This run uses the IHP SG13G2 PDK with a modified .lib file. The gates' delay, capacitance and power values were changed, so the results differ from those of the original IHP SG13G2. The other PDK files (.lef, .gds, wire RC) are unchanged.

[src/rtl/sprite_draw_scheduler.sv]
// Per-frame draw sequencer: grants the single VGA write port to each enabled
// sprite drawer in ascending index order, muxes the granted drawer's pixel
// stream straight through, and force-releases any drawer that holds the grant
// for TIMEOUT cycles.
module sprite_draw_scheduler #(
  parameter int unsigned NUM_SRC = 4,
  parameter logic [15:0] TIMEOUT = 16'd4095
) (
  input  logic                 clock,
  input  logic                 reset,
  input  logic                 draw_start,
  input  logic [NUM_SRC-1:0]   enable_mask,
  input  logic [9*NUM_SRC-1:0] src_x,
  input  logic [8*NUM_SRC-1:0] src_y,
  input  logic [6*NUM_SRC-1:0] src_colour,
  input  logic [NUM_SRC-1:0]   src_write,
  input  logic [NUM_SRC-1:0]   src_done,
  output logic [NUM_SRC-1:0]   src_draw,
  output logic [8:0]           x_draw,
  output logic [7:0]           y_draw,
  output logic [5:0]           colour,
  output logic                 VGA_write,
  output logic                 busy,
  output logic                 draw_done,
  output logic [NUM_SRC-1:0]   timeout_flags
);

  localparam int unsigned IdxW = $clog2(NUM_SRC + 1);

  typedef enum logic [1:0] {StIdle, StScan, StGrant, StDone} state_e;

  state_e             state_q, state_d;
  logic [IdxW-1:0]    idx_q, idx_d;
  logic [15:0]        cnt_q, cnt_d;
  logic [NUM_SRC-1:0] mask_q, mask_d;
  logic [NUM_SRC-1:0] tflag_q, tflag_d;

  // One-hot decode of the scan pointer; all zero once idx reaches NUM_SRC.
  logic [NUM_SRC-1:0] sel;
  logic               idx_end;

  // Decode idx into a one-hot select, avoiding a too-wide bit index.
  always_comb begin
    sel = '0;
    for (int i = 0; i < NUM_SRC; i++) begin
      sel[i] = (idx_q == IdxW'(i));
    end
    idx_end = (idx_q == IdxW'(NUM_SRC));
  end

  // Next-state logic for the frame sequencer.
  always_comb begin
    state_d = state_q;
    idx_d   = idx_q;
    cnt_d   = cnt_q;
    mask_d  = mask_q;
    tflag_d = tflag_q;
    unique case (state_q)
      StIdle: begin
        if (draw_start) begin
          mask_d  = enable_mask;
          idx_d   = '0;
          tflag_d = '0;
          state_d = StScan;
        end
      end
      StScan: begin
        if (idx_end) begin
          state_d = StDone;
        end else if (|(mask_q & sel)) begin
          cnt_d   = '0;
          state_d = StGrant;
        end else begin
          idx_d = idx_q + IdxW'(1);
        end
      end
      StGrant: begin
        cnt_d = cnt_q + 16'd1;
        // A done arriving on the timeout cycle wins and leaves no flag.
        if (|(src_done & sel)) begin
          idx_d   = idx_q + IdxW'(1);
          state_d = StScan;
        end else if (cnt_q == TIMEOUT - 16'd1) begin
          tflag_d = tflag_q | sel;
          idx_d   = idx_q + IdxW'(1);
          state_d = StScan;
        end
      end
      StDone: begin
        state_d = StIdle;
      end
      default: begin
        state_d = StIdle;
      end
    endcase
  end

  // State registers with synchronous reset.
  always_ff @(posedge clock) begin
    if (reset) begin
      state_q <= StIdle;
      idx_q   <= '0;
      cnt_q   <= '0;
      mask_q  <= '0;
      tflag_q <= '0;
    end else begin
      state_q <= state_d;
      idx_q   <= idx_d;
      cnt_q   <= cnt_d;
      mask_q  <= mask_d;
      tflag_q <= tflag_d;
    end
  end

  // Grant decode and zero-latency pixel mux driven from registered state only.
  always_comb begin
    src_draw  = '0;
    x_draw    = '0;
    y_draw    = '0;
    colour    = '0;
    VGA_write = 1'b0;
    if (state_q == StGrant) begin
      src_draw = sel;
      for (int i = 0; i < NUM_SRC; i++) begin
        if (sel[i]) begin
          x_draw    = src_x[9*i +: 9];
          y_draw    = src_y[8*i +: 8];
          colour    = src_colour[6*i +: 6];
          VGA_write = src_write[i];
        end
      end
    end
  end

  // Status outputs.
  always_comb begin
    busy          = (state_q != StIdle);
    draw_done     = (state_q == StDone);
    timeout_flags = tflag_q;
  end

endmodule

[config.mk]
export PLATFORM = ihp-sg13g2
export DESIGN_NAME = sprite_draw_scheduler
export DESIGN_NICKNAME = d
export VERILOG_FILES = /design/src/rtl/sprite_draw_scheduler.sv
export SDC_FILE = /design/constraint.sdc
export NUM_CORES = 1
export LEC_CHECK = 0
export BUFFER_PORTS_ARGS = -buffer_cell sg13g2_buf_2
export CAP_MARGIN = 10
export CORE_UTILIZATION = 45
export CTS_BUF_LIST = sg13g2_buf_16
export DETAILED_ROUTE_END_ITERATION = 10
export LIB_FILES = /design/modified/sg13g2_stdcell_typ_1p20V_25C.lib
export PLACE_DENSITY = 0.8
export SETUP_SLACK_MARGIN = 0.02
export SYNTH_ARGS = -nofsm -noshare
export SYNTH_HDL_FRONTEND = slang
export SYNTH_SLANG_ARGS = --single-unit
export TNS_END_PERCENT = 50
[constraint.sdc]
create_clock -name clock -period 1.7 [get_ports clock]
set_clock_uncertainty 0.1 [all_clocks]
set_input_delay 0.51 -clock clock [delete_from_list [all_inputs] [get_ports clock]]
set_output_delay 0.51 -clock clock [all_outputs]
set_load 0.005 [all_outputs]
[ihp-sg13g2_excerpts/config.mk]
# Excerpt of ihp-sg13g2/config.mk
# The design's config.mk overrides what is set with ?=.
export DONT_USE_CELLS += \
sg13g2_lgcp_1 \
sg13g2_sighold \
sg13g2_slgcp_1 \
sg13g2_dfrbp_2
export CORE_MARGIN ?= 17.5
export PLACE_DENSITY ?= 0.65
export MIN_ROUTING_LAYER    ?= Metal2
export MAX_ROUTING_LAYER    ?= Metal5
[ihp-sg13g2_excerpts/tech.lef]
# Excerpt of ihp-sg13g2/lef/sg13g2_tech.lef
LAYER Metal1
  TYPE ROUTING ;
  DIRECTION HORIZONTAL ;
  PITCH 0.42 ;
  WIDTH 0.16 ;
END Metal1
LAYER Metal2
  TYPE ROUTING ;
  DIRECTION VERTICAL ;
  PITCH 0.48 ;
  WIDTH 0.20 ;
END Metal2
LAYER Metal3
  TYPE ROUTING ;
  DIRECTION HORIZONTAL ;
  PITCH 0.42 ;
  WIDTH 0.20 ;
END Metal3
LAYER Metal4
  TYPE ROUTING ;
  DIRECTION VERTICAL ;
  PITCH 0.48 ;
  WIDTH 0.20 ;
END Metal4
LAYER Metal5
  TYPE ROUTING ;
  DIRECTION HORIZONTAL ;
  PITCH 0.42 ;
  WIDTH 0.20 ;
END Metal5
# Excerpt of ihp-sg13g2/lef/sg13g2_stdcell.lef
SITE CoreSite
  CLASS CORE ;
  SIZE 0.48 BY 3.78 ;
END CoreSite
[ihp-sg13g2_excerpts/setRC.tcl]
# Excerpt of ihp-sg13g2/setRC.tcl
# Resistance in kohm and capacitance in pF, per um of wire. Final timing uses extracted values instead.
set_layer_rc -layer Metal2 -resistance 2.53519E-03 -capacitance 1.69121E-04
set_layer_rc -layer Metal3 -resistance 1.54329E-03 -capacitance 1.82832E-04
set_layer_rc -layer Metal4 -resistance 6.31424E-04 -capacitance 1.66454E-04
set_layer_rc -layer Metal5 -resistance 6.84051E-04 -capacitance 8.57431E-05
set_wire_rc -signal -resistance 2.07259E-03 -capacitance 1.73072E-04
set_wire_rc -clock -resistance 2.48603E-03 -capacitance 1.44812E-04
[ihp-sg13g2_excerpts/modified/cells.lib]
/* Modified .lib (not the original IHP SG13G2 values) */
/* Excerpt of the modified library that the flow read. It holds, for a selection of cell families,
   the type with the most total area after synthesis of the first run. It also covers part of the
   worst setup path after layout of the first run. Delay tables are given for some arcs of that
   path, cut to the rows and columns near its slews and loads. Where several tables fit an arc's
   edges, the slowest sets its delay; tables that set no delay on this path are left out. Further
   tables are examples, with their first few index points only. Everything else is left out. */
/* /design/modified/sg13g2_stdcell_typ_1p20V_25C.lib (modified) */
library (sg13g2_stdcell_typ_1p20V_25C) {
  delay_model : table_lookup;
  capacitive_load_unit (1,pf);
  leakage_power_unit : "1pW";
  time_unit : "1ns";
  voltage_unit : "1V";
  nom_voltage : 1.2;
  power_lut_template (POWER_7x7ds1) {
    variable_1 : input_transition_time;
    variable_2 : total_output_net_capacitance;
  }
  lu_table_template (TIMING_DELAY_7x7ds1) {
    variable_1 : input_net_transition;
    variable_2 : total_output_net_capacitance;
  }
  power_lut_template (passive_POWER_7x1ds1) {
    variable_1 : input_transition_time;
  }
  cell (sg13g2_a22oi_1) {
    area : 10.8486;
    cell_leakage_power : 129.144;
    pin (Y) {
      direction : "output";
      function : "!((A1*A2)+(B1*B2))";
      timing () {
        related_pin : "A2";
        timing_sense : negative_unate;
        timing_type : combinational;
        when : "(A1 * B1)";
        cell_fall (TIMING_DELAY_7x7ds1) {
          index_1 ("0.0186, 0.0966, 0.174");
          index_2 ("0.001, 0.0234");
          values ( \
            "0.0362867, 0.107514", \
            "0.0589283, 0.135513", \
            "0.0743319, 0.160008" \
          );
        }
      }
      internal_power () {
        related_pin : "B2";
        rise_power (POWER_7x7ds1) {
          index_1 ("0.0186, 0.0966, 0.174");
          index_2 ("0.001, 0.0234, 0.039");
          values ( \
            "0.00425362, 0.00465528, 0.0046359", \
            "0.00381834, 0.0042836, 0.00438291", \
            "0.00390448, 0.00425169, 0.00423766" \
          );
        }
      }
    }
    pin (A1) {
      direction : "input";
      capacitance : 0.00341397;
    }
    pin (A2) {
      direction : "input";
      capacitance : 0.00340526;
    }
    pin (B1) {
      direction : "input";
      capacitance : 0.00334166;
    }
    pin (B2) {
      direction : "input";
      capacitance : 0.00331693;
    }
  }
  cell (sg13g2_and2_1) {
    area : 9.072;
    cell_leakage_power : 133.482;
    pin (X) {
      direction : "output";
      function : "(A*B)";
    }
    pin (A) {
      direction : "input";
      capacitance : 0.00305107;
    }
    pin (B) {
      direction : "input";
      capacitance : 0.00304334;
    }
  }
  cell (sg13g2_and2_2) {
    area : 10.8864;
    pin (X) {
      direction : "output";
      function : "(A*B)";
      timing () {
        related_pin : "B";
        timing_sense : positive_unate;
        timing_type : combinational;
        cell_rise (TIMING_DELAY_7x7ds1) {
          index_1 ("0.0186, 0.0966, 0.174");
          index_2 ("0.001, 0.0468");
          values ( \
            "0.0794712, 0.151081", \
            "0.110387, 0.182646", \
            "0.133039, 0.206913" \
          );
        }
      }
    }
    pin (A) {
      direction : "input";
      capacitance : 0.00304637;
    }
    pin (B) {
      direction : "input";
      capacitance : 0.00306386;
    }
  }
  cell (sg13g2_buf_1) {
    area : 7.2576;
    cell_leakage_power : 100.388;
    pin (X) {
      direction : "output";
      function : "A";
    }
    pin (A) {
      direction : "input";
      capacitance : 0.00239919;
    }
  }
  cell (sg13g2_buf_8) {
    area : 23.5872;
    pin (X) {
      direction : "output";
      function : "A";
      timing () {
        related_pin : "A";
        timing_sense : positive_unate;
        timing_type : combinational;
        cell_rise (TIMING_DELAY_7x7ds1) {
          index_1 ("0.0186, 0.0966");
          index_2 ("0.001, 0.1872");
          values ( \
            "0.039668, 0.0913848", \
            "0.0665117, 0.119063" \
          );
        }
      }
    }
    pin (A) {
      direction : "input";
      capacitance : 0.00907973;
    }
  }
  cell (sg13g2_dfrbpq_1) {
    area : 48.9888;
    cell_leakage_power : 709.617;
    pin (Q) {
      direction : "output";
      function : "IQ";
      timing () {
        related_pin : "CLK";
        timing_sense : non_unate;
        timing_type : rising_edge;
        cell_rise (TIMING_DELAY_7x7ds1) {
          index_1 ("0.0186, 0.0966");
          index_2 ("0.001, 0.0234");
          values ( \
            "0.19539, 0.276945", \
            "0.242354, 0.324627" \
          );
        }
      }
    }
    pin (CLK) {
      direction : "input";
      capacitance : 0.00274198;
      internal_power () {
        rise_power (passive_POWER_7x1ds1) {
          index_1 ("0.0186, 0.0966, 0.174");
          values ( \
            "0.020768, 0.0200417, 0.0200914" \
          );
        }
      }
    }
    pin (D) {
      direction : "input";
      capacitance : 0.00140542;
    }
    pin (RESET_B) {
      direction : "input";
      capacitance : 0.00503579;
    }
    ff (IQ,IQN) {
      clear : "RESET_B'";
      clocked_on : "CLK";
      next_state : "D";
    }
  }
  cell (sg13g2_inv_1) {
    area : 5.4432;
    cell_leakage_power : 95.7649;
    pin (Y) {
      direction : "output";
      function : "!(A)";
      timing () {
        related_pin : "A";
        timing_sense : negative_unate;
        timing_type : combinational;
        cell_rise (TIMING_DELAY_7x7ds1) {
          index_1 ("0.0186, 0.0966, 0.174");
          index_2 ("0.001, 0.0234, 0.039");
          values ( \
            "0.0261172, 0.107819, 0.162734", \
            "0.0505884, 0.161771, 0.218874", \
            "0.0628133, 0.204508, 0.268271" \
          );
        }
      }
    }
    pin (A) {
      direction : "input";
      capacitance : 0.00367034;
    }
  }
  cell (sg13g2_mux2_1) {
    area : 18.144;
    cell_leakage_power : 330.094;
    pin (X) {
      direction : "output";
      function : "(!S*A0)+(S*A1)";
      timing () {
        related_pin : "A0";
        timing_sense : positive_unate;
        timing_type : combinational;
        cell_rise (TIMING_DELAY_7x7ds1) {
          index_1 ("0.0186, 0.0966, 0.174");
          index_2 ("0.001, 0.0234, 0.039");
          values ( \
            "0.0544337, 0.103091, 0.133675", \
            "0.0789026, 0.127789, 0.15844", \
            "0.0955535, 0.145055, 0.175805" \
          );
        }
      }
    }
    pin (A0) {
      direction : "input";
      capacitance : 0.00291958;
    }
    pin (A1) {
      direction : "input";
      capacitance : 0.00302884;
    }
    pin (S) {
      direction : "input";
      capacitance : 0.00530283;
    }
  }
  cell (sg13g2_nand2_1) {
    area : 7.2576;
    cell_leakage_power : 127.556;
    pin (Y) {
      direction : "output";
      function : "!(A*B)";
      timing () {
        related_pin : "A";
        timing_sense : negative_unate;
        timing_type : combinational;
        cell_rise (TIMING_DELAY_7x7ds1) {
          index_1 ("0.0186, 0.0966");
          index_2 ("0.001, 0.0234, 0.039");
          values ( \
            "0.0215821, 0.0825173, 0.123591", \
            "0.0415203, 0.123037, 0.165576" \
          );
        }
      }
    }
    pin (A) {
      direction : "input";
      capacitance : 0.00308795;
    }
    pin (B) {
      direction : "input";
      capacitance : 0.00318659;
    }
  }
  cell (sg13g2_nor2_1) {
    area : 7.2576;
    cell_leakage_power : 82.0943;
    pin (Y) {
      direction : "output";
      function : "!(A+B)";
    }
    pin (A) {
      direction : "input";
      capacitance : 0.0035576;
    }
    pin (B) {
      direction : "input";
      capacitance : 0.0034153;
    }
  }
  cell (sg13g2_nor2b_2) {
    area : 12.7008;
    pin (Y) {
      direction : "output";
      function : "!(A+!B_N)";
      timing () {
        related_pin : "B_N";
        timing_sense : positive_unate;
        timing_type : combinational;
        cell_rise (TIMING_DELAY_7x7ds1) {
          index_1 ("0.0966, 0.174");
          index_2 ("0.001, 0.0468");
          values ( \
            "0.113086, 0.244563", \
            "0.137575, 0.269821" \
          );
        }
      }
    }
    pin (A) {
      direction : "input";
      capacitance : 0.00663583;
    }
    pin (B_N) {
      direction : "input";
      capacitance : 0.00313615;
    }
  }
  cell (sg13g2_o21ai_1) {
    area : 9.072;
    cell_leakage_power : 196.292;
    pin (Y) {
      direction : "output";
      function : "!((A1+A2)*B1)";
      timing () {
        related_pin : "A1";
        timing_sense : negative_unate;
        timing_type : combinational;
        cell_rise (TIMING_DELAY_7x7ds1) {
          index_1 ("0.0186, 0.0966");
          index_2 ("0.001, 0.0234, 0.039");
          values ( \
            "0.0675099, 0.225863, 0.334294", \
            "0.0963018, 0.258592, 0.367309" \
          );
        }
      }
      internal_power () {
        related_pin : "B1";
        rise_power (POWER_7x7ds1) {
          index_1 ("0.0186, 0.0966");
          index_2 ("0.001, 0.0234, 0.039");
          values ( \
            "0.00181245, 0.00236207, 0.00235391", \
            "0.00164831, 0.00210947, 0.00215118" \
          );
        }
      }
    }
    pin (A1) {
      direction : "input";
      capacitance : 0.00384357;
    }
    pin (A2) {
      direction : "input";
      capacitance : 0.00380828;
    }
    pin (B1) {
      direction : "input";
      capacitance : 0.00365898;
    }
  }
  cell (sg13g2_or3_1) {
    area : 12.7008;
    cell_leakage_power : 140.211;
    pin (X) {
      direction : "output";
      function : "(A+B+C)";
      timing () {
        related_pin : "A";
        timing_sense : positive_unate;
        timing_type : combinational;
        cell_rise (TIMING_DELAY_7x7ds1) {
          index_1 ("0.0186, 0.0966");
          index_2 ("0.001, 0.0234, 0.039");
          values ( \
            "0.0761766, 0.155992, 0.20757", \
            "0.124422, 0.204703, 0.256233" \
          );
        }
      }
    }
    pin (A) {
      direction : "input";
      capacitance : 0.00236075;
    }
    pin (B) {
      direction : "input";
      capacitance : 0.00230014;
    }
    pin (C) {
      direction : "input";
      capacitance : 0.0021868;
    }
  }
  cell (sg13g2_tiehi) {
    area : 7.2576;
    cell_leakage_power : 58.0661;
    pin (L_HI) {
      direction : "output";
      function : "1";
    }
  }
  cell (sg13g2_xnor2_1) {
    area : 14.5152;
    cell_leakage_power : 313.575;
    pin (Y) {
      direction : "output";
      function : "!(A^B)";
      timing () {
        related_pin : "A";
        timing_sense : non_unate;
        timing_type : combinational;
        cell_rise (TIMING_DELAY_7x7ds1) {
          index_1 ("0.0186, 0.0966");
          index_2 ("0.001, 0.0234");
          values ( \
            "0.0625555, 0.214377", \
            "0.0942285, 0.25137" \
          );
        }
      }
    }
    pin (A) {
      direction : "input";
      capacitance : 0.00652128;
    }
    pin (B) {
      direction : "input";
      capacitance : 0.00590244;
    }
  }
}
# results with the modified .lib
== The excerpt's cells in the synthesized netlist of the first run ==
Instances and area
  dfrbpq_1: count 29, area 1420.7 µm²
  a22oi_1: count 49, area 531.6 µm²
  o21ai_1: count 23, area 208.7 µm²
  nand2_1: count 25, area 181.4 µm²
  buf_1: count 20, area 145.2 µm²
  nor2_1: count 18, area 130.6 µm²
  inv_1: count 17, area 92.5 µm²
  and2_1: count 9, area 81.6 µm²
  mux2_1: count 4, area 72.6 µm²
  or3_1: count 3, area 38.1 µm²
  xnor2_1: count 1, area 14.5 µm²
  nor2b_2: count 1, area 12.7 µm²
  tiehi: count 1, area 7.3 µm²
  other types (19): count 104, area 1126.7 µm²
  total: count 304, area 4064.2 µm²

== Slew, load and delay along the final worst setup path of the first run ==
Extracted parasitics: loads include the wires, and delays are computed at the effective capacitance, not at the whole load.
Start of the path
  kind: register to output
  clock arrival at the launching flip-flop: 0.1083 ns
Arcs
  dfrbpq_1: timing arc CLK -> Q, edges rise -> rise, wire delay to the input 0.0000 ns, slew at the input 0.0143 ns, fanout 4, output load 0.0194 pF, arc delay 0.2598 ns
  nor2b_2: timing arc B_N -> Y, edges rise -> rise, wire delay to the input 0.0000 ns, slew at the input 0.1080 ns, fanout 5, output load 0.0193 pF, arc delay 0.1692 ns
  and2_2: timing arc B -> X, edges rise -> rise, wire delay to the input 0.0001 ns, slew at the input 0.1003 ns, fanout 6, output load 0.0287 pF, arc delay 0.1548 ns
  buf_2: timing arc A -> X, edges rise -> rise, wire delay to the input 0.0003 ns, slew at the input 0.0690 ns, fanout 2, output load 0.0138 pF, arc delay 0.0710 ns
  buf_8: timing arc A -> X, edges rise -> rise, wire delay to the input 0.0001 ns, slew at the input 0.0285 ns, fanout 8, output load 0.0438 pF, arc delay 0.0546 ns
  a22oi_1: timing arc A2 -> Y, edges rise -> fall, wire delay to the input 0.0011 ns, slew at the input 0.0244 ns, fanout 1, output load 0.0042 pF, arc delay 0.0481 ns
  a21oi_1: timing arc A1 -> Y, edges fall -> rise, wire delay to the input 0.0000 ns, slew at the input 0.0463 ns, fanout 1, output load 0.0082 pF, arc delay 0.0745 ns
  buf_2: timing arc A -> X, edges rise -> rise, wire delay to the input 0.0001 ns, slew at the input 0.0751 ns, fanout 1, output load 0.0082 pF, arc delay 0.0670 ns
At the end point
  data arrival time: 1.0092 ns
  data required time: 1.0900 ns
  slack: 0.0808 ns

# results with the modified .lib
==> metrics.csv, run 1 <==
stage,metric,value,unit
power,vdd_drop_max,9910,uV
sta,finalSetupViolCount,0,
logic_synthesis,yosysWarnings,1,
clock_network,clk_pin_slew,10,ps
placed_design,place_congestion,0.650,
logic_synthesis,syn_area,0.00407,sq mm
routing,post-route-drc-count,0,
global_routing,antenna_found_initial,0,
power,power_leakage,0.201,uW
global_routing,grt_max_degree,9,
clock_network,clock_sinks,29,
logic_synthesis,synth_cells,304,
layout,syn2layout_area_growth,50.0,%
logic_synthesis,synth_ff_type,dfrbpq_1,
clock_network,cts.path.max_buffers,2,
power,clkPwrFrac,0.432,
layout,diodes,0,
power,sequentialPowerShare,0.472,
setup_path,critPathLaunchType,register,
routing,first_pass_iters,4,
setup_path,cp.arrival,1010,ps
layout,drive_gt1_frac,0.329,
sta,drv_fanout,0,
power,power_density,621,mW/mm^2
clock_network,cts_tree,built,
clock_network,cts_hold_buf,0,
setup_path,cp-end-kind,output port,
global_routing,grt_pass1_wl,19700,um
routing,viasPerCell,6.02,
clock_network,clk_latency,110,ps
setup_path,required,1090,ps
power,p_int,3350,uW
routing,num_vias,3020,
floorplanning,num_io_pins,141,
setup_path,path_class,register to output port,
flow_run,cap_violations,0,
sta,slew_headroom,0.882,
layout,fin_nets,608,
sta,tns,0,ps
power,switching_share,0.115,
logic_synthesis,syn_area_per_cell,13.4,sq um
sta,hold_viol,0,
setup_path,crit_top_cell,buf_2,
setup_path,worst-path-max-fanout,8,
hold_path,holdCritPathClass,register to register,
clock_network,numCtsBuffers,9,
sta,fmax,618,MHz
power,total_power,3790,uW
floorplanning,fp.dieH,130,um
setup_path,crit_chain,"nor2b_2, and2_2, buf_2, buf_8, a22oi_1, a21oi_1, buf_2",
floorplanning,core,0.00858,sq mm
logic_synthesis,yosys.cell_types.count,32,
floorplanning,rows,24,
floorplanning,taps,0,
routing,wl_per_cell,26.1,um
power,combPwrFrac,0.096,
global_routing,grt_pass1_vias,2879,
setup_path,cpPeakStageDelay,260,ps
run_status,status,"complete, no violations",
layout,fillers,435,
clock_network,h-tree-depth,3,
routing,initialDrtViolationCount,210,
setup_path,cp-startpoint,idx_q[1],
logic_synthesis,ys_seq_area_frac,0.350,
sta,period_minus_slack,1620,ps
setup_path,slowest_stage,dfrbpq_1,
sta,layout_setup_ws,80.8,ps
routing,ant_nets,0,
sta,slew_violations,0,
sta,post-route-period-util,0.952,
sta,rsz0062_at_grt,no,
placed_design,hpwl,11000,um
placed_design,post-place-ws,115,ps
hold_path,hp-start,timeout_flags[2],
setup_path,r2r-start,cnt_q[2],
global_routing,track_usage,0.102,
sta,tightest_slew,295,ps
placed_design,port_buffers,140,
logic_synthesis,ys_seq_elements,29,
floorplanning,dieArea,0.0169,sq mm
power,power_switching,434,uW
sta,whs,239,ps
global_routing,overflow,0,
floorplanning,initial_core_util,0.474,
routing,routed_wl,13100,um
clock_network,clock-root-buffer,buf_16,
floorplanning,die_w,130,um
[layout by cell type, fill, tap and decap left out, types with 11 or more instances in the layout]
| cell type | netlist | final |
|---|---|---|
| o21ai_1 | 23 | 23 |
| nand2_1 | 25 | 25 |
| buf_1 | 20 | 39 |
| inv_1 | 17 | 20 |
| nor2_1 | 18 | 18 |
| buf_2 | 5 | 142 |
| nand3_1 | 11 | 11 |
| tiehi | 1 | 29 |
| dfrbpq_1 | 29 | 28 |
| a22oi_1 | 49 | 49 |
| a21oi_1 | 49 | 49 |
[metrics by stage]
stage | util | std cells | cell area [sq um]
2_1_floorplan | - | 332 | 4270
3_3_place_gp | 0.655 | 484 | 5620
3_5_place_dp | 0.655 | 484 | 5620
4_1_cts | 0.705 | 496 | 6050
5_1_grt | 0.711 | 502 | 6100
6_report | 0.711 | 502 | 6100
[what timing repair did]
item / in CTS / in global routing
setup endpoints to repair: 4 / 24
setup buffers: 0 / 6
gates resized for setup: 1 / 4
cloned: 0 / 0
[final cells by class]
class,count,area [sq um],share of cell area
clock buffers,9,408,0.0669
clock inverters,3,16.3,0.00268
inverters,17,92.5,0.0152
multi-input cells,230,2300,0.377
flip-flops and latches,29,1420,0.233
tie cells,29,210,0.0345
repair buffers,185,1650,0.270
[layer usage]
| layer | up-vias | global-route usage | wire length [um] |
|---|---|---|---|
| Metal5 | - | 0 | 0 |
| Metal1 | 1504 | - | - |
| Metal3 | 128 | 0.173 | 6370 |
| Metal2 | 1388 | 0.244 | 6090 |
| Metal4 | 0 | 0.00165 | 654 |
[power groups by stage]
| stage | Clock [uW] | Sequential [uW] | Combinational (uW) |
|---|---|---|---|
| 2_1_floorplan | 0 | 1790 | 171 |
| 3_3_place_gp | 0 | 1790 | 344 |
| 3_5_place_dp | 0 | 1790 | 352 |
| 4_1_cts | 1650 | 1790 | 353 |
| 5_1_grt | 1670 | 1790 | 389 |
| 6_report | 1630 | 1790 | 364 |
[worst max-delay path: cells and delay by family, from the launching register on]
family | cells | cell delay [ps]
and+or+nand+nor | 2 | 320
DFF | 1 | 260
buffers and inverters | 3 | 190
AOI/OAI and AO/OA | 2 | 120
[sequential cells by signal, summed over array words and instances, names as in the netlist]
| name | count |
|---|---|
| cnt_q | 16 |
| idx_q | 3 |
| mask_q | 4 |
| timeout_flags | 4 |
| state_q | 2 |
[final timing paths]
kind                       to  slack, ps  depth (start not counted)
max                 x_draw[0]         80                          7
min          timeout_flags[2]        240                          2
max reg2reg         cnt_q[15]        240                          6
min reg2reg  timeout_flags[2]        240                          2
[synthesized netlist by cell type (2+ instances only)]
cell type | number | area [sq um]
inv_1 | 17 | 92.5
a22oi_1 | 49 | 532
nor4_2 | 2 | 43.5
buf_2 | 5 | 45.4
nor4_1 | 2 | 21.8
and4_1 | 2 | 29.0
or4_1 | 2 | 29.0
a21oi_1 | 49 | 445
nand3_1 | 11 | 99.8
nor3_2 | 2 | 32.7
o21ai_1 | 23 | 209
or3_1 | 3 | 38.1
mux2_1 | 4 | 72.6
a221oi_1 | 2 | 29.0
nand4_1 | 5 | 54.4
dfrbpq_1 | 29 | 1420
nor3_1 | 4 | 36.3
nand2_1 | 25 | 181
nor2_1 | 18 | 131
buf_1 | 20 | 145
and2_1 | 9 | 81.6
a21o_1 | 6 | 76.2
nor2b_1 | 6 | 54.4
[cell families (layout without fill, tap and decap cells)]
family / count (synthesis) / count (layout) / synth area share
AOI/OAI and AO/OA: 129 / 129 / 0.317
xor gates and xnor gates: 1 / 1 / 0.00357
buffers and inverters: 44 / 214 / 0.0844
DFF: 29 / 29 / 0.350
muxes: 5 / 5 / 0.0272
other: 1 / 29 / 0.00179
and+or+nand+nor: 95 / 95 / 0.216
Power figures use the tool's default switching activity.
==> run 2, diff against run 1 <==
--- a/config.mk
+++ b/config.mk
@@ -11,7 +11,7 @@
 export CTS_BUF_LIST = sg13g2_buf_16
 export DETAILED_ROUTE_END_ITERATION = 10
 export LIB_FILES = /design/modified/sg13g2_stdcell_typ_1p20V_25C.lib
-export PLACE_DENSITY = 0.8
+export PLACE_DENSITY_LB_ADDON = 0.12
 export SETUP_SLACK_MARGIN = 0.02
 export SYNTH_ARGS = -nofsm -noshare
 export SYNTH_HDL_FRONTEND = slang
# results with the modified .lib
==> run 2 against run 1 <==
  * First-iteration DRC count decreased by 1.4%
  * Non-clock buffer count is 10 lower
  * Final area shrank 1.4%
  * Final cell count decreased by 2.0%
  * Worst hold slack got worse by 5.9 ps
  * Utilization decreased by 0.99 points
  * Via count down 2.1%
  * Critical path depth decreased by 1
  * Critical endpoint is now x_draw[4]
  * Largest cell class unchanged
  * Largest power group unchanged
==> metrics.csv, run 2 (same netlist as run 1, synthesis figures left out) <==
stage,metric,value,unit,change
sta,tns,0,ps,unchanged
sta,post-route-period-util,0.962,,+0.00917
sta,finalSetupViolCount,0,,unchanged
routing,first_pass_iters,4,,unchanged
layout,seq_area,0.00142,sq mm,unchanged
sta,fmax,612,MHz,-0.95%
floorplanning,die_w,130,um,unchanged
global_routing,grt_pass1_vias,2864,,-0.52%
placed_design,place_congestion,0.649,,-0.12%
power,power_density,625,mW/mm^2,+0.74%
flow_run,cap_violations,0,,unchanged
setup_path,slowest_stage,dfrbpq_1,,
routing,wl_metal2,5800,um,-4.7%
sta,whs,233,ps,-5.86 ps
floorplanning,fp.dieH,130,um,unchanged
global_routing,overflow,0,,unchanged
layout,top_register,cnt_q,,
layout,syn2layout_area_growth,47.9,%,
power,power_leakage,0.211,uW,+5.0%
sta,rsz0062_at_grt,yes,,
setup_path,cp.arrival,1020,ps,about the same
sta,slew_headroom,0.881,,-0.00133
clock_network,h-tree-depth,3,,unchanged
placed_design,hpwl,10300,um,-5.9%
routing,routed_wl,12500,um,-4.5%
layout,final_core_util,0.701,,-0.00994
routing,ant_nets,0,,unchanged
routing,post-route-drc-count,0,,unchanged
floorplanning,num_io_pins,141,,unchanged
setup_path,crit_chain,"nor2b_2, and2_2, buf_1, a22oi_1, a21oi_1, buf_2",,
clock_network,clk_pin_slew,10,ps,about the same
setup_path,crit_family,simple AND/OR/NAND/NOR gates,,
floorplanning,initial_core_util,0.474,,unchanged
layout,largest_reg_flops,16,,unchanged
routing,initialDrtViolationCount,207,,-1.4%
clock_network,cts.path.max_buffers,2,,unchanged
layout,final_cell_mix,"buf_2, a22oi_1, a21oi_1, tiehi, dfrbpq_1",,
sta,tightest_slew,298,ps,+3.34 ps
clock_network,cts_tree,built,,
layout,fillers,416,,-4.4%
clock_network,cts_hold_buf,0,,unchanged
setup_path,crit_buf_inv,2,,-1
floorplanning,core,0.00858,sq mm,unchanged
clock_network,numCtsBuffers,9,,unchanged
setup_path,cpPeakStageDelay,280,ps,+20 ps
setup_path,worst-path-max-fanout,7,,-1
global_routing,grt_max_degree,9,,unchanged
floorplanning,taps,0,,unchanged
layout,diodes,0,,unchanged
setup_path,critPathLaunchType,register,,
setup_path,cp-end-kind,output port,,
clock_network,clk_latency,110,ps,about the same
placed_design,port_buffers,140,,unchanged
setup_path,required,1090,ps,about the same
run_status,status,"complete, no violations",,
sta,slew_violations,0,,unchanged
routing,viasPerCell,6.01,,about the same
clock_network,clock-root-buffer,buf_16,,
setup_path,path_class,register to output port,,
layout,drive_gt1_frac,0.341,,+0.0128
sta,drv_fanout,0,,unchanged
routing,wl_per_cell,25.4,um,-2.6%
routing,dr_wl_metal3,6480,um,+1.7%
power,total_power,3760,uW,-0.67%
global_routing,track_usage,0.0972,,-0.00520
floorplanning,rows,24,,unchanged
sta,period_minus_slack,1630,ps,+15.6 ps
sta,hold_viol,0,,unchanged
hold_path,holdCritPathClass,register to register,,
layout,multiInputGateArea,0.00230,sq mm,+0.16%
routing,wl_metal4,237,um,-64%
global_routing,antenna_found_initial,0,,unchanged
layout,final_common_cell,buf_2,,
power,vdd_drop_max,5170,uV,-48%
clock_network,clock_sinks,29,,unchanged
routing,num_vias,2957,,-2.1%
global_routing,grt_pass1_wl,18800,um,-4.6%
floorplanning,dieArea,0.0169,sq mm,unchanged
layout,fin_nets,598,,-1.6%
[run 2: cell types whose count changed in the layout (fill, tap and decap cells not counted), sizes merged]
cell / change
buf: -10
[run 2: power by group]
group / switching, uW / internal [uW]
Sequential: 9.95 / 1780
Combinational: 145 / 209
Clock: 261 / 1360
Total: 416 / 3340
[run 2: worst paths after layout]
check	from	end	slack, ps	cells after the start
hold / removal	mask_q[2]	mask_q[2]	230	2
setup / recovery	idx_q[1]	x_draw[4]	70	6
setup reg to reg	state_q[1]	cnt_q[11]	200	5
hold reg to reg	mask_q[2]	mask_q[2]	230	2
[run 2: timing repair]
item | 4_1_cts | 5_1_grt
endpoints found under the hold margin | 0 | 0
setup endpoints to repair | 15 | 17
gates cloned | 0 | 0
setup buffers | 1 | 0
gates resized for setup | 3 | 5
[run 2: final cells by class]
| cell class | instances | share of cell area |
|---|---|---|
| Multi-Input combinational cell | 230 | 0.383 |
| Tie cell | 29 | 0.0350 |
| Clock inverter | 3 | 0.00272 |
| Sequential cell | 29 | 0.237 |
| Timing Repair Buffer | 175 | 0.259 |
| Clock buffer | 9 | 0.0679 |
| Inverter | 17 | 0.0154 |
[run 2: stage by stage]
stage	worst slack, ps	instance area (sq um)	cells
5_1_grt	-18.2	6010	492
3_5_place_dp	113	5560	479
6_report	65.2	6010	492
2_1_floorplan	226	4270	332
3_3_place_gp	137	5560	479
4_1_cts	30.0	6000	492
[run 2: per-layer routing]
layer,track usage,up-vias,share of wire
Metal1,-,1486,-
Metal2,0.221,1402,0.46
Metal3,0.173,69,0.52
Metal4,0,0,0.019
Metal5,0,-,0
[run 2: worst register-to-register path: cells and delay by family (launching register included)]
family        cells  stage delay [ps]
simple gates      4              850
flops             1              290
mux               1              110
==> run 3, diff against run 2 <==
--- a/config.mk
+++ b/config.mk
@@ -6,12 +6,12 @@
 export NUM_CORES = 1
 export LEC_CHECK = 0
 export BUFFER_PORTS_ARGS = -buffer_cell sg13g2_buf_2
-export CAP_MARGIN = 10
-export CORE_UTILIZATION = 45
+export CAP_MARGIN = 25
+export CORE_UTILIZATION = 43
 export CTS_BUF_LIST = sg13g2_buf_16
 export DETAILED_ROUTE_END_ITERATION = 10
 export LIB_FILES = /design/modified/sg13g2_stdcell_typ_1p20V_25C.lib
-export PLACE_DENSITY_LB_ADDON = 0.12
+export PLACE_DENSITY = 0.79
 export SETUP_SLACK_MARGIN = 0.02
 export SYNTH_ARGS = -nofsm -noshare
 export SYNTH_HDL_FRONTEND = slang
==> constraint.sdc (replaced) <==
create_clock -name clock -period 1.5 [get_ports clock]
set_clock_uncertainty 0.1 [all_clocks]
set_input_delay 0.45 -clock clock [delete_from_list [all_inputs] [get_ports clock]]
set_output_delay 0.45 -clock clock [all_outputs]
set_load 0.005 [all_outputs]
# results with the modified .lib
==> run 3 against run 2 <==
  * Non-clock buffer count grew 22
  * Critical path type unchanged
  * Wire length grew 1.8%
  * Via count shrank 0.10%
  * Die area grew 3.4%
  * Critical path depth grew 1
  * First-iteration DRC count shrank 0.97%
  * Final area grew 4.6%
  * Setup slack lost 24 ps
  * Highest routed layer unchanged
  * Global-route usage grew 0.099 points
  * Clock-buffer cell count is the same
  * Combinational power grew 31%
==> metrics.csv, run 3 (same netlist as run 1, synthesis figures left out) <==
stage,metric,value,unit,change
flow_run,cap_violations,0,,unchanged
clock_network,clk_latency,110,ps,about the same
global_routing,metal2_usage,0.221,,about the same
routing,first_pass_iters,4,,unchanged
clock_network,cts_hold_buf,0,,unchanged
run_status,status,"complete, no violations",,
sta,finalSetupViolCount,0,,unchanged
sta,tns,0,ps,unchanged
placed_design,hpwl,10500,um,+1.9%
routing,initialDrtViolationCount,205,,-0.97%
global_routing,antenna_found_initial,0,,unchanged
power,power_leakage,0.230,uW,+9.0%
layout,final_core_util,0.687,,-0.0144
floorplanning,fp.dieH,132,um,+1.7%
layout,stdcell_area,0.00629,sq mm,+4.6%
layout,largest_reg_flops,16,,unchanged
sta,slew_violations,0,,unchanged
setup_path,path_class,register to output port,,
global_routing,metal4_usage,0.00108,,+0.00108
setup_path,cp-end-kind,output port,,
sta,rsz0062_at_grt,yes,,
routing,wl_per_cell,24.8,um,-2.5%
placed_design,placed_area,0.00578,sq mm,+3.9%
sta,hold_viol,0,,unchanged
power,vdd_drop_max,9220,uV,+78%
power,power_density,687,mW/mm^2,+9.9%
global_routing,grt_pass1_wl,19600,um,+4.1%
clock_network,clock_sinks,29,,unchanged
clock_network,h-tree-depth,3,,unchanged
placed_design,port_buffers,140,,unchanged
floorplanning,core,0.00916,sq mm,+6.8%
layout,diodes,0,,unchanged
sta,post-route-period-util,0.973,,
sta,period_minus_slack,1460,ps,
setup_path,required,950,ps,-140 ps
global_routing,overflow,0,,unchanged
floorplanning,dieArea,0.0175,sq mm,+3.4%
routing,ant_nets,0,,unchanged
setup_path,cp.arrival,910,ps,-110 ps
global_routing,grtUsagemetal3,0.176,,+0.00255
layout,top_register,cnt_q,,
placed_design,place_congestion,0.565,,-13%
layout,drive_gt1_frac,0.344,,+0.00289
layout,final_common_cell,buf_2,,
routing,num_vias,2954,,-0.10%
global_routing,busiest_layer,Metal2,,
clock_network,cts.path.max_buffers,2,,unchanged
placed_design,dp.cells,495,,+3.3%
layout,fin_cells,514,,+4.5%
global_routing,grt_max_degree,9,,unchanged
sta,layout_setup_ws,41.2,ps,-24.0 ps
routing,routed_wl,12700,um,+1.8%
floorplanning,initial_core_util,0.444,,-0.0302
setup_path,worst-path-max-fanout,8,,+1
routing,post-route-drc-count,0,,unchanged
global_routing,grt_pass1_vias,2941,,+2.7%
floorplanning,die_w,132,um,+1.7%
floorplanning,taps,0,,unchanged
sta,fmax,685,MHz,
clock_network,cts_tree,built,,
hold_path,holdCritPathClass,register to register,,
sta,tightest_slew,234,ps,-64.3 ps
layout,fin_nets,620,,+3.7%
floorplanning,num_io_pins,141,,unchanged
clock_network,clock-root-buffer,buf_16,,
clock_network,numCtsBuffers,9,,unchanged
global_routing,track_usage,0.0982,,+0.000989
sta,drv_fanout,0,,unchanged
routing,viasPerCell,5.75,,-4.4%
setup_path,critPathLaunchType,register,,
sta,slew_headroom,0.907,,+0.0256
placed_design,post-place-ws,46.1,ps,-67.0 ps
layout,syn2layout_area_growth,54.7,%,
clock_network,clk_pin_slew,10,ps,about the same
floorplanning,rows,25,,+4.2%
layout,final_cell_mix,"buf_2, a22oi_1, a21oi_1, buf_1, tiehi",,
-- run 3: cell types whose count changed in the layout (fill, tap and decap cells not counted), sizes merged --
cell and delta:
buf +22
-- run 3: metrics by stage --
stage / hold slack, ps / total power [uW]
final: 235 / 4320
after global placement: 225 / 2460
after CTS: 240 / 4310
after global routing: 257 / 4390
after detailed placement: 233 / 2470
after floorplan: 215 / 2220
-- run 3: final cells by class --
type,count,area [sq um]
Multi-Input combinational cell,230,2300
Clock inverter,3,16.3
Fill cell,473,2870
Timing Repair Buffer,197,1830
Tie cell,29,210
Clock buffer,9,408
Sequential cell,29,1420
Inverter,17,92.5
-- run 3: repair_timing --
| item | in CTS | in global routing |
|---|---|---|
| endpoints found under the setup margin | 25 | 28 |
| setup buffers | 5 | 4 |
| pin swaps | 2 | 14 |
| resized for setup | 3 | 9 |
| gates cloned | 0 | 0 |
| hold endpoints to repair | 0 | 0 |
-- run 3: final timing paths --
path / startpoint / endpoint / slack [ps] / cells after the start
setup / recovery: idx_q[1] / y_draw[5] / 40 / 7
hold / removal: timeout_flags[0] / timeout_flags[0] / 240 / 2
setup reg to reg: cnt_q[2] / cnt_q[14] / 110 / 5
hold reg to reg: timeout_flags[0] / timeout_flags[0] / 240 / 2
-- run 3: where the power goes --
| part | switching [uW] | internal [uW] |
|---|---|---|
| sequential | 5.29 | 2010 |
| clock | 299 | 1540 |
| combinational | 176 | 288 |
-- run 3: metal layers --
| metal | vias up | share of wire | routed length (um) |
|---|---|---|---|
| Metal1 | 1532 | - | - |
| Metal2 | 1338 | 0.46 | 5850 |
| Metal3 | 84 | 0.51 | 6490 |
| Metal4 | 0 | 0.032 | 407 |
| Metal5 | - | 0 | 0 |
-- run 3: worst max-delay path: stages (launching register included) --
cell      delay, ps
dfrbpq_2        240
nor2b_2         130
and2_2          130
buf_2            60
buf_8            50
a22oi_1          60
a21oi_1          60
buf_2            60
